**config.mk**
```make
export PLATFORM = ihp-sg13g2
export DESIGN_NAME = adc_scan_sequencer
export DESIGN_NICKNAME = d
export VERILOG_FILES = /design/src/rtl/adc_scan_sequencer.sv
export SDC_FILE = /design/constraint.sdc
export NUM_CORES = 1
export LEC_CHECK = 0
export ABC_AREA = 1
export ABC_CLOCK_PERIOD_IN_PS = 1300
export BUFFER_PORTS_ARGS = -buffer_cell sg13g2_buf_2
export CAP_MARGIN = 15
export CORE_ASPECT_RATIO = 0.75
export CORE_MARGIN = 20
export CORE_UTILIZATION = 40
export CTS_BUF_LIST = sg13g2_buf_8 sg13g2_buf_16
export CTS_CLUSTER_DIAMETER = 100
export CTS_CLUSTER_SIZE = 5
export DETAILED_ROUTE_END_ITERATION = 8
export HOLD_SLACK_MARGIN = 0.03
export SYNTH_ARGS = -nofsm -noshare
export SYNTH_HDL_FRONTEND = slang
export SYNTH_SLANG_ARGS = --single-unit
```
**constraint.sdc**
```tcl
create_clock -name clk_i -period 1.3 [get_ports clk_i]
set_input_delay 0 -clock clk_i [delete_from_list [all_inputs] [get_ports clk_i]]
set_output_delay 0 -clock clk_i [all_outputs]
set_load 0.02 [all_outputs]
```
**src/rtl/adc_scan_sequencer.sv**
```systemverilog
// adc_scan_sequencer
// Scans NumCh ADC channels over a shared SPI master, one transfer per
// channel. Each result is presented with its channel tag. The block paces
// chip-select idle time between conversions and uses a watchdog to abort a
// hung transfer.
//
// Optional feature macro: ADC_SCAN_CONTINUOUS_EN
//   When defined, the block adds input cont_i. With cont_i=1 at the end of a
//   scan, it restarts at channel 0 without passing through IDLE.
//
// Ports
//   clk_i, rst_i      clock, asynchronous active-high reset
//   start_i           one-cycle scan trigger (accepted only in IDLE)
//   cont_i            continuous-scan enable (only with ADC_SCAN_CONTINUOUS_EN)
//   spi_start_o       one-cycle transfer request to the SPI master
//   spi_tx_o          command word {1'b1, ch, 12'b0}, held outside ISSUE
//   spi_done_i        transfer complete, spi_rx_i valid this cycle
//   spi_rx_i          received word
//   result_o          latched conversion result
//   result_ch_o       channel of result_o
//   result_valid_o    one-cycle pulse when result_o/result_ch_o update
//   busy_o            high whenever not IDLE
//   scan_done_o       one-cycle pulse as the last channel's settle completes
//   err_o             sticky watchdog flag, cleared by the next accepted start
module adc_scan_sequencer #(
    parameter int NumCh         = 8,
    parameter int DataW         = 12,
    parameter int SettleCycles  = 10,
    parameter int TimeoutCycles = 1000
) (
    input  logic             clk_i,
    input  logic             rst_i,
    input  logic             start_i,
`ifdef ADC_SCAN_CONTINUOUS_EN
    input  logic             cont_i,
`endif
    output logic             spi_start_o,
    output logic [15:0]      spi_tx_o,
    input  logic             spi_done_i,
    input  logic [15:0]      spi_rx_i,
    output logic [DataW-1:0] result_o,
    output logic [2:0]       result_ch_o,
    output logic             result_valid_o,
    output logic             busy_o,
    output logic             scan_done_o,
    output logic             err_o
);

    localparam int TW = $clog2(TimeoutCycles + 1);
    localparam int SW = $clog2(SettleCycles + 1);
    localparam logic [2:0] LastCh = 3'(NumCh - 1);

    typedef enum logic [1:0] {
        IDLE   = 2'd0,
        ISSUE  = 2'd1,
        WAIT   = 2'd2,
        SETTLE = 2'd3
    } state_t;

    state_t        state, state_n;
    logic [2:0]    ch, ch_n;
    logic [TW-1:0] tmo_cnt;
    logic [SW-1:0] settle_cnt;
    logic          tmo_end, settle_end;
    logic          done_acc, err_set, err_clr;

    // Upper received bits beyond DataW are intentionally dropped.
    logic unused_rx;
    assign unused_rx = &{1'b0, spi_rx_i};

    // Watchdog fires on the TimeoutCycles-th WAIT cycle.
    assign tmo_end = (tmo_cnt == TW'(TimeoutCycles - 1));
    // SETTLE lasts SettleCycles+1 cycles; the first overlaps result_valid_o.
    assign settle_end = (settle_cnt == SW'(SettleCycles));

    assign busy_o = (state != IDLE);

    always_comb begin
        state_n     = state;
        ch_n        = ch;
        spi_start_o = 1'b0;
        scan_done_o = 1'b0;
        done_acc    = 1'b0;
        err_set     = 1'b0;
        err_clr     = 1'b0;
        case (state)
            IDLE: begin
                if (start_i) begin
                    state_n = ISSUE;
                    ch_n    = 3'd0;
                    err_clr = 1'b1;
                end
            end
            ISSUE: begin
                spi_start_o = 1'b1;
                state_n     = WAIT;
            end
            WAIT: begin
                // A done coinciding with expiry wins over the watchdog.
                if (spi_done_i) begin
                    done_acc = 1'b1;
                    state_n  = SETTLE;
                end else if (tmo_end) begin
                    err_set = 1'b1;
                    state_n = IDLE;
                end
            end
            SETTLE: begin
                if (settle_end) begin
                    if (ch == LastCh) begin
                        scan_done_o = 1'b1;
`ifdef ADC_SCAN_CONTINUOUS_EN
                        if (cont_i) begin
                            state_n = ISSUE;
                            ch_n    = 3'd0;
                        end else begin
                            state_n = IDLE;
                        end
`else
                        state_n = IDLE;
`endif
                    end else begin
                        ch_n    = ch + 3'd1;
                        state_n = ISSUE;
                    end
                end
            end
            default: state_n = IDLE;
        endcase
    end

    always_ff @(posedge clk_i or posedge rst_i) begin
        if (rst_i) begin
            state          <= IDLE;
            ch             <= 3'd0;
            tmo_cnt        <= '0;
            settle_cnt     <= '0;
            spi_tx_o       <= 16'd0;
            result_o       <= '0;
            result_ch_o    <= 3'd0;
            result_valid_o <= 1'b0;
            err_o          <= 1'b0;
        end else begin
            state          <= state_n;
            ch             <= ch_n;
            tmo_cnt        <= (state == WAIT) ? tmo_cnt + TW'(1) : '0;
            settle_cnt     <= (state == SETTLE) ? settle_cnt + SW'(1) : '0;
            result_valid_o <= done_acc;
            // Command is loaded on entry to ISSUE so it is stable during the
            // request and holds afterwards.
            if (state_n == ISSUE) spi_tx_o <= {1'b1, ch_n, 12'd0};
            if (done_acc) begin
                result_o    <= spi_rx_i[DataW-1:0];
                result_ch_o <= ch;
            end
            if (err_set)      err_o <= 1'b1;
            else if (err_clr) err_o <= 1'b0;
        end
    end

endmodule

```
==> results.sh, run 1 <==
export IMPL_outcome="completed"
export IMPL_final_period_utilization=0.795
export IMPL_max_vdd_ir_drop_mv=6.40
export IMPL_coreArea_sq_um=7450
export IMPL_cp_max_fo=8
export IMPL_mostFrequentLayoutCell="dfrbpq_1"
export IMPL_ys_seq_area_frac=0.602
export IMPL_grt_pass1_wl_mm=9.45
export IMPL_seqCellArea_sq_um=1960
export IMPL_cp_arrival_ps=1080
export IMPL_drv_cap=0
export IMPL_max_freq_mhz=968
export IMPL_power_frac_clock=0.193
export IMPL_cts_tree="built"
export IMPL_tapCellCount=0
export IMPL_rrSetupSlack_ps=270
export IMPL_hp_start="spi_done_i"
export IMPL_grt_pass1_vias=1464
export IMPL_ctsResizeCount=0
export IMPL_finalSetupTns_ps=0
export IMPL_swShare=0.255
export IMPL_fillCellCount=414
export IMPL_worst_path_buf_inv=2
export IMPL_die_y_um=118
export IMPL_root_buffer="buf_8"
export IMPL_wl_metal2_mm=2.84
export IMPL_slowest_stage="dfrbpq_1"
export IMPL_crit_type="reg2reg"
export IMPL_min_period_ps=1030
export IMPL_grtUsageTotal=0.0513
export IMPL_ant_nets=0
export IMPL_cts_buffers=9
export IMPL_crit_chain="inv_4, nor2_2, nand2_2, buf_1, mux2_1"
export IMPL_num_rows=19
export IMPL_dpl_hpwl_mm=4.38
export IMPL_p_seq_frac=0.556
export IMPL_antenna_cells=0
export IMPL_vias_per_cell=5.22
export IMPL_die_area_sq_um=17000
export IMPL_start_kind="flip-flop"
export IMPL_finalMaxSlewViolations=0
export IMPL_antenna_found_initial=0
export IMPL_place_gp_congestion=0.538
export IMPL_slew_headroom=0.910
export IMPL_syn_cell_area_sq_um=3260
export IMPL_wl_metal4_um=38
export IMPL_syn_area_per_cell_sq_um=17.3
export IMPL_die_x_um=144
export IMPL_nets=277
export IMPL_p_per_area_nw_per_um2=1040
export IMPL_port_buffers=39
export IMPL_grt_max_degree=9
export IMPL_ys_warn_count=1
export IMPL_min_path_type="in2reg"
export IMPL_final_cell_mix="40 x dfrbpq_1, 39 x buf_2, 33 x nand2_1"
export IMPL_p_switching_mw=1.07
export IMPL_clk_pin_slew_ps=30
export IMPL_skew_ps=3.74
export IMPL_wl_metal3_mm=3.02
export IMPL_synthCells=188
export IMPL_wl_mm=5.90
export IMPL_layout_drive_gt1_share=0.235
export IMPL_multi_input_area_sq_um=1040
export IMPL_crit_family="buffers and inverters"
export IMPL_post_route_util=0.545
export IMPL_num_vias=1330
export IMPL_avgRoutedWirePerCell_um=23.1
export IMPL_power_mw=4.21
export IMPL_htree_levels=3
export IMPL_gr_total_overflow=0
export IMPL_final_cells=255
export IMPL_slowest_delay_ps=230
export IMPL_first_iter_violations=45
export IMPL_dp_cells=234
export IMPL_num_io_pins=56
export IMPL_hold_ws_ps=142
export IMPL_drc_errors=0
export IMPL_startpoint="state[1]$_DFF_PP0_"
export IMPL_clk_latency_ps=170
export IMPL_worstMarginPinSlew_ps=225
export IMPL_first_pass_iters=4
export IMPL_cp_end_kind="flip-flop"
export IMPL_r2r_start="state[1]$_DFF_PP0_"
export IMPL_ys_ff_latch=40
export IMPL_leakagePower_nw=237
export IMPL_worstPathRequired_ps=1350
export IMPL_rsz0062_at_grt="no"
export IMPL_drv_fanout=0
export IMPL_synth_distinct_cells=20
export IMPL_area_growth_pct=24.5
export IMPL_clk_path_buf_depth=2
export IMPL_setup_viol=0
export IMPL_initial_utilization=0.437
export IMPL_p_int_mw=3.14
export IMPL_hold_viol=0
export IMPL_cts_sinks=40
export IMPL_p_comb_frac=0.250
[cell type report]
class	count	area share
multi-input combinational	110	0.257
timing repair buffer	61	0.153
tie	12	0.0215
clock buffer	9	0.0523
sequential	40	0.483
inverter	23	0.0327
[power groups by stage]
| stage | logic [mW] | clock network (mW) | registers (mW) |
|---|---|---|---|
| after floorplan | 0.525 | 0 | 2.48 |
| after global placement | 1.03 | 0 | 2.34 |
| after detailed placement | 1.03 | 0 | 2.35 |
| after CTS | 1.07 | 0.823 | 2.34 |
| after global routing | 1.18 | 0.870 | 2.37 |
| final | 1.05 | 0.815 | 2.34 |
[cells by family (layout without fill, tap and decap cells)]
logic type / count (synthesis) / count (layout) / synth area share
mux: 13 / 13 / 0.0724
buf+inv: 37 / 93 / 0.0763
compound gates: 13 / 13 / 0.0362
simple gates: 84 / 84 / 0.211
other cells: 1 / 12 / 0.00223
flops: 40 / 40 / 0.602
[cells in the mapped netlist (all sizes together)]
cell type / n / area (sq um)
nand2: 39 / 305
buf: 14 / 116
tielo: 1 / 7.26
dfrbpq: 40 / 1960
nand2b: 1 / 9.07
o21ai: 7 / 63.5
nor2b: 2 / 18.1
a21oi: 6 / 54.4
mux2: 13 / 236
nor3: 10 / 98.0
inv: 23 / 132
nand3: 7 / 63.5
and2: 1 / 9.07
nor2: 24 / 185
[sequential cells by signal (all words and copies together) (netlist names)]
name / flops
ch: 3
err_o: 1
result_ch_o: 3
result_o: 12
result_valid_o: 1
settle_cnt: 4
spi_tx_o: 4
state: 2
tmo_cnt: 10
[worst paths after layout]
path / end / cells past startpoint
min in group asynchronous: result_o[9]$_DFFE_PP0P_ / 2
worst max-delay path: result_o[10]$_DFFE_PP0P_ / 5
max in group asynchronous: spi_tx_o[13]$_DFFE_PP0P_ / 4
worst max register to register: result_o[10]$_DFFE_PP0P_ / 5
worst min-delay path: err_o$_DFFE_PP0P_ / 6
worst min register to register: tmo_cnt[0]$_DFF_PP0_ / 1
[layer usage]
metal   share of wire  vias up  GRT usage
Metal4         0.0064        0          0
Metal5              0        -          0
Metal1              -      743          -
Metal3           0.51        8     0.0922
Metal2           0.48      579      0.116
[worst register-to-register path, stage by stage, from the launching register on]
cell      delay, ps
dfrbpq_1        230
inv_4            50
nor2_2          140
nand2_2         100
buf_1           200
mux2_1          190
[metrics by stage]
| step | area [sq um] | setup slack (ps) |
|---|---|---|
| 2_1_floorplan | 3340 | 394 |
| 3_5_place_dp | 3650 | 261 |
| 6_report | 4060 | 267 |
| 5_1_grt | 4060 | 168 |
| 4_1_cts | 4060 | 253 |
| 3_3_place_gp | 3650 | 292 |
[what timing repair did]
action,4_1_cts,5_1_grt
setup buffers,0,0
hold buffers,12,0
endpoints found under the hold margin,12,0
Power figures use the tool's default switching activity.
==> run 2, diff against run 1 <==
Settings changed: ABC_CLOCK_PERIOD_IN_PS 1300 to 950, PLACE_DENSITY from default to 0.67.
Clock period 1.3 ns to 0.95 ns, I/O delays scaled along.
==> run 2 against run 1 <==
Clock power up 36%. Largest cell class unchanged. Sequential share of layout area down 2.5 points. Setup slack worse by 260 ps. Via count up 4.5%. Combinational power up 47%. Critical path depth up 2. Design area up 5.7%. Sequential power up 37%. Worst hold slack worse by 89 ps.
==> results.sh, run 2 (synthesis results as in run 1) <==
export IMPL_cts_buffers=9
export IMPL_drc_errors=0
export IMPL_post_route_util=0.576
export IMPL_reg_top3="result_o: 12 flops, tmo_cnt: 10 flops"
export IMPL_hold_viol=0
export IMPL_rsz0062_at_grt="yes"
export IMPL_layout_drive_gt1_share=0.331
export IMPL_grt_pass1_wl_mm=9.03
export IMPL_final_cells=272
export IMPL_finalMaxSlewViolations=0
export IMPL_nets=294
export IMPL_root_buffer="buf_8"
export IMPL_worstPathRequired_ps=1000
export IMPL_grtUsageTotal=0.0486
export IMPL_leakagePower_nw=223
export IMPL_final_setup_worst_slack_ps=11.4
export IMPL_p_per_area_nw_per_um2=1370
export IMPL_coreArea_sq_um=7450
export IMPL_cp_max_fo=4
export IMPL_cts_tree="built"
export IMPL_first_pass_iters=4
export IMPL_slowest_delay_ps=190
export IMPL_dp_cells=245
export IMPL_initial_utilization=0.437
export IMPL_crit_type="reg2reg"
export IMPL_die_y_um=118
export IMPL_htree_levels=3
export IMPL_min_period_ps=939
export IMPL_start_kind="flip-flop"
export IMPL_final_period_utilization=0.988
export IMPL_drv_fanout=0
export IMPL_outcome="completed"
export IMPL_num_vias=1390
export IMPL_final_cell_mix="43 x buf_2, 37 x dfrbpq_1, 23 x nand2_1"
export IMPL_ant_nets=0
export IMPL_antenna_found_initial=0
export IMPL_die_x_um=144
export IMPL_crit_family="simple AND/OR/NAND/NOR gates"
export IMPL_grt_pass1_vias=1455
export IMPL_cts_sinks=40
export IMPL_first_iter_violations=58
export IMPL_num_rows=19
export IMPL_worstMarginPinSlew_ps=236
export IMPL_dpl_hpwl_mm=4.51
export IMPL_min_path_type="in2reg"
export IMPL_avgRoutedWirePerCell_um=21.4
export IMPL_slowest_stage="dfrbpq_1"
export IMPL_crit_chain="nand2_2, nor2_2, nand3_1, a21oi_2, nand2_2, nand2_1, nand2_1"
export IMPL_place_gp_congestion=0.529
export IMPL_largest_reg_flops=12
export IMPL_dp_slack_ps=-6.72
export IMPL_grt_max_degree=9
export IMPL_max_freq_mhz=1070
export IMPL_port_buffers=39
export IMPL_tapCellCount=0
export IMPL_cp_arrival_ps=990
export IMPL_mostFrequentLayoutCell="buf_2"
export IMPL_die_area_sq_um=17000
export IMPL_vias_per_cell=5.11
export IMPL_clk_latency_ps=170
export IMPL_regMostFlops="result_o"
export IMPL_area_growth_pct=31.6
export IMPL_setup_viol=0
export IMPL_wl_mm=5.83
export IMPL_slew_headroom=0.906
export IMPL_antenna_cells=0
export IMPL_clk_path_buf_depth=2
export IMPL_skew_ps=2.41
export IMPL_drv_cap=0
export IMPL_gr_total_overflow=0
export IMPL_clk_pin_slew_ps=30
export IMPL_num_io_pins=56
export IMPL_max_vdd_ir_drop_mv=11.6
export IMPL_cp_end_kind="flip-flop"
export IMPL_worst_path_buf_inv=0
==> run 2: cell types whose count changed in the layout (fill, tap and decap cells not counted), sizes merged <==
cell and delta:
buf +17
==> run 2: final timing paths <==
kind / startpoint / to / slack, ps / cells after the start
max: tmo_cnt[1]$_DFF_PP0_ / spi_tx_o[13]$_DFFE_PP0P_ / 10 / 7
min in group asynchronous: rst_i / result_o[4]$_DFFE_PP0P_ / 150 / 2
max reg2reg: tmo_cnt[1]$_DFF_PP0_ / spi_tx_o[13]$_DFFE_PP0P_ / 10 / 7
min reg2reg: tmo_cnt[0]$_DFF_PP0_ / tmo_cnt[0]$_DFF_PP0_ / 270 / 1
min: spi_done_i / result_ch_o[2]$_DFFE_PP0P_ / 50 / 3
max in group asynchronous: rst_i / tmo_cnt[5]$_DFF_PP0_ / 490 / 3
==> run 2: worst min-delay path, cell delays in order <==
cell	delay, ps
buf_2	60
nand2_2	60
o21ai_1	60
==> run 2: timing repair <==
action | CTS | global route
setup buffers | 0 | 6
gates resized for setup | 0 | 25
setup endpoints to repair | 1 | 11
pin swaps | 1 | 10
endpoints found under the hold margin | 10 | 2
gates cloned | 0 | 0
hold buffers | 10 | 2
==> run 2: report_power, final <==
| group | internal [mW] | switching (mW) |
|---|---|---|
| clock network | 0.694 | 0.416 |
| registers | 3.01 | 0.191 |
| logic | 0.662 | 0.878 |
==> run 2: per-stage QoR <==
step	cell area, sq um	hold slack (ps)	setup TNS [ps]	total power [mW]
3_5_place_dp	3740	195	-6.72	4.67
4_1_cts	4120	30.1	0	5.81
6_report	4290	53.6	0	5.85
2_1_floorplan	3340	131	0	4.11
3_3_place_gp	3740	193	0	4.65
5_1_grt	4290	76.3	-294	6.14
==> run 2: final cells by class <==
cell class | count | area [sq um]
Tie cell | 12 | 87.1
Multi-Input combinational cell | 110 | 1110
Sequential cell | 40 | 1970
Inverter | 23 | 143
Fill cell | 412 | 3160
Clock buffer | 9 | 212
Timing Repair Buffer | 78 | 767
==> run 2: layer usage <==
layer | GRT usage | wire length, um
Metal2 | 0.115 | 2970
Metal4 | 0 | 50
Metal3 | 0.0833 | 2810
Metal5 | 0 | 0
==> run 3, diff against run 2 <==
Settings changed: ABC_AREA 1 to 0.
==> run 3 against run 2 <==
Setup slack worse by 67 ps. Flip-flop and latch count unchanged. Largest power group unchanged. Power down 6.5%. Synthesized cell count down 16%. Clock skew about the same. Largest cell class unchanged. The run now ends with setup timing unresolved. Critical path type unchanged. Cell count down 6.3%. Critical path depth down 2.
==> results.sh, run 3 <==
export IMPL_initial_utilization=0.436
export IMPL_cp_max_fo=4
export IMPL_crit_type="reg2reg"
export IMPL_grt_max_degree=9
export IMPL_ys_seq_area_frac=0.607
export IMPL_worstMarginPinSlew_ps=233
export IMPL_max_freq_mhz=995
export IMPL_cp_end_kind="flip-flop"
export IMPL_port_buffers=39
export IMPL_ys_warn_count=1
export IMPL_num_io_pins=56
export IMPL_htree_levels=3
export IMPL_synthCells=158
export IMPL_leakagePower_nw=228
export IMPL_final_cell_mix="43 x buf_2, 38 x dfrbpq_1, 37 x buf_1"
export IMPL_die_y_um=118
export IMPL_nets=277
export IMPL_final_setup_worst_slack_ps=-55.4
export IMPL_area_growth_pct=32.5
export IMPL_drc_errors=0
export IMPL_wl_mm=5.82
export IMPL_synth_largest_area_cell="dfrbpq_1"
export IMPL_max_vdd_ir_drop_mv=7.45
export IMPL_final_period_utilization=1.06
export IMPL_wl_metal2_mm=2.82
export IMPL_ant_nets=0
export IMPL_reg_top3="result_o: 12 flops, tmo_cnt: 10 flops"
export IMPL_layout_drive_gt1_share=0.278
export IMPL_dpl_hpwl_mm=4.46
export IMPL_min_period_ps=1010
export IMPL_syn_area_per_cell_sq_um=20.4
export IMPL_antenna_found_initial=0
export IMPL_num_vias=1287
export IMPL_cts_sinks=40
export IMPL_netlist_top_cells_count="40 x dfrbpq_1, 17 x nor2_1, 16 x mux2_1, 13 x buf_1, 9 x nand2_1"
export IMPL_final_cells=255
export IMPL_cts_buffers=9
export IMPL_min_path_type="in2reg"
export IMPL_drv_cap=0
export IMPL_p_per_area_nw_per_um2=1280
export IMPL_finalSetupTns_ps=-183
export IMPL_setup_viol=5
export IMPL_failed_checks="setup timing"
export IMPL_vias_per_cell=5.05
export IMPL_final_cell_area_sq_um=4280
export IMPL_yosys_most_used_dff="dfrbpq_1"
export IMPL_regMostFlops="result_o"
export IMPL_skew_ps=2.49
export IMPL_coreArea_sq_um=7410
export IMPL_num_rows=19
export IMPL_drv_fanout=0
export IMPL_grtUsageTotal=0.0487
export IMPL_die_x_um=144
export IMPL_outcome="complete, but fails checks"
export IMPL_gr_total_overflow=0
export IMPL_cp_arrival_ps=1060
export IMPL_ys_ff_latch=40
export IMPL_tapCellCount=0
export IMPL_antenna_cells=0
export IMPL_wl_metal4_um=47
export IMPL_fillCellCount=378
export IMPL_cts_tree="built"
export IMPL_clk_path_buf_depth=2
export IMPL_yosys_cell_count_top_type="dfrbpq_1"
export IMPL_avgRoutedWirePerCell_um=22.8
export IMPL_start_kind="flip-flop"
export IMPL_dp_cells=231
export IMPL_grt_pass1_vias=1454
export IMPL_place_area_sq_um=3820
export IMPL_worstPathRequired_ps=1000
export IMPL_largest_reg_flops=12
export IMPL_hold_viol=0
export IMPL_wl_metal3_mm=2.95
export IMPL_synth_area_leaders="dfrbpq_1 61%, mux2_1 9.0%, nor2_1 3.8%"
export IMPL_grt_pass1_wl_mm=8.96
export IMPL_finalMaxSlewViolations=0
export IMPL_place_gp_congestion=0.530
export IMPL_first_pass_iters=4
export IMPL_rsz0062_at_grt="yes"
export IMPL_power_mw=5.47
export IMPL_whs_path_depth=2
export IMPL_clk_pin_slew_ps=30
export IMPL_yosysTopAreaCellShare=0.607
export IMPL_syn_cell_area_sq_um=3230
export IMPL_synth_distinct_cells=29
export IMPL_clk_latency_ps=170
export IMPL_slew_headroom=0.907
export IMPL_mostFrequentLayoutCell="buf_2"
export IMPL_first_iter_violations=36
export IMPL_die_area_sq_um=16900
export IMPL_worstRegToRegCells=5
export IMPL_root_buffer="buf_8"
## run 3: changes by cell type in the layout (fill, tap and decap cells not counted), moves of 4 or more
cell / previous run / this run
buf_1: 21 / 37
nand2_1: 23 / 8
nand2_2: 16 / 3
inv_1: 17 / 6
xor2_1: 0 / 8
nor2_2: 7 / 0
nor3_1: 8 / 3
inv_2: 4 / 0
## run 3: cell type report
cell class,instances,area (sq um),share of cell area
clock buffer,9,212,0.0496
tie,12,87.1,0.0203
timing repair buffer,94,887,0.207
sequential,40,1960,0.459
inverter,6,32.7,0.00763
multi-input combinational,94,1100,0.256
## run 3: report_power, final
part	switching (mW)	internal [mW]	total, mW
Clock	0.400	0.694	1.09
Sequential	0.133	2.89	3.02
Combinational	0.695	0.665	1.36
## run 3: per-stage QoR
step	hold slack (ps)	utilization	worst slack, ps
2_1_floorplan	131	-	7.49
3_3_place_gp	193	0.515	-60.7
3_5_place_dp	194	0.515	-85.2
4_1_cts	31.9	0.565	-49.3
5_1_grt	30.1	0.577	-134
6_report	35.6	0.577	-55.4
## run 3: final timing paths
path	start	endpoint	slack, ps
hold reg to reg	spi_tx_o[15]$_DFFE_PP0P_	spi_tx_o[15]$_DFFE_PP0P_	280
hold / removal	spi_rx_i[9]	result_o[9]$_DFFE_PP0P_	40
max in group asynchronous	rst_i	settle_cnt[3]$_DFF_PP0_	490
setup reg to reg	tmo_cnt[8]$_DFF_PP0_	spi_tx_o[13]$_DFFE_PP0P_	-60
min in group asynchronous	rst_i	state[0]$_DFF_PP0_	160
setup / recovery	tmo_cnt[8]$_DFF_PP0_	spi_tx_o[13]$_DFFE_PP0P_	-60
## run 3: per-layer routing
metal / track usage / up-vias / share of wire
Metal1: - / 731 / -
Metal3: 0.0929 / 6 / 0.51
Metal5: 0 / - / 0
Metal2: 0.102 / 550 / 0.48
Metal4: 0 / 0 / 0.0081
## run 3: timing repair
action | 4_1_cts | 5_1_grt
endpoints found under the setup margin | 8 | 22
pin swaps | 4 | 6
gates resized for setup | 5 | 6
hold buffers | 8 | 1
setup buffers | 1 | 5
endpoints found under the hold margin | 8 | 1
## run 3: cells by family (layout without fill, tap and decap cells)
kind of cell	count (synthesis)	count (layout)	share of synthesized area
simple gates	55	55	0.157
flops	40	40	0.607
buf+inv	23	109	0.0596
mux	16	16	0.0899
compound gates	12	12	0.0348
xor+xnor	11	11	0.0494
other cells	1	12	0.00225
## run 3: worst max-delay path, stage by stage (launching register included)
cell,delay [ps]
dfrbpq_1,190
and4_1,180
nand4_1,150
nand3_1,110
nand2_2,110
mux2_1,160
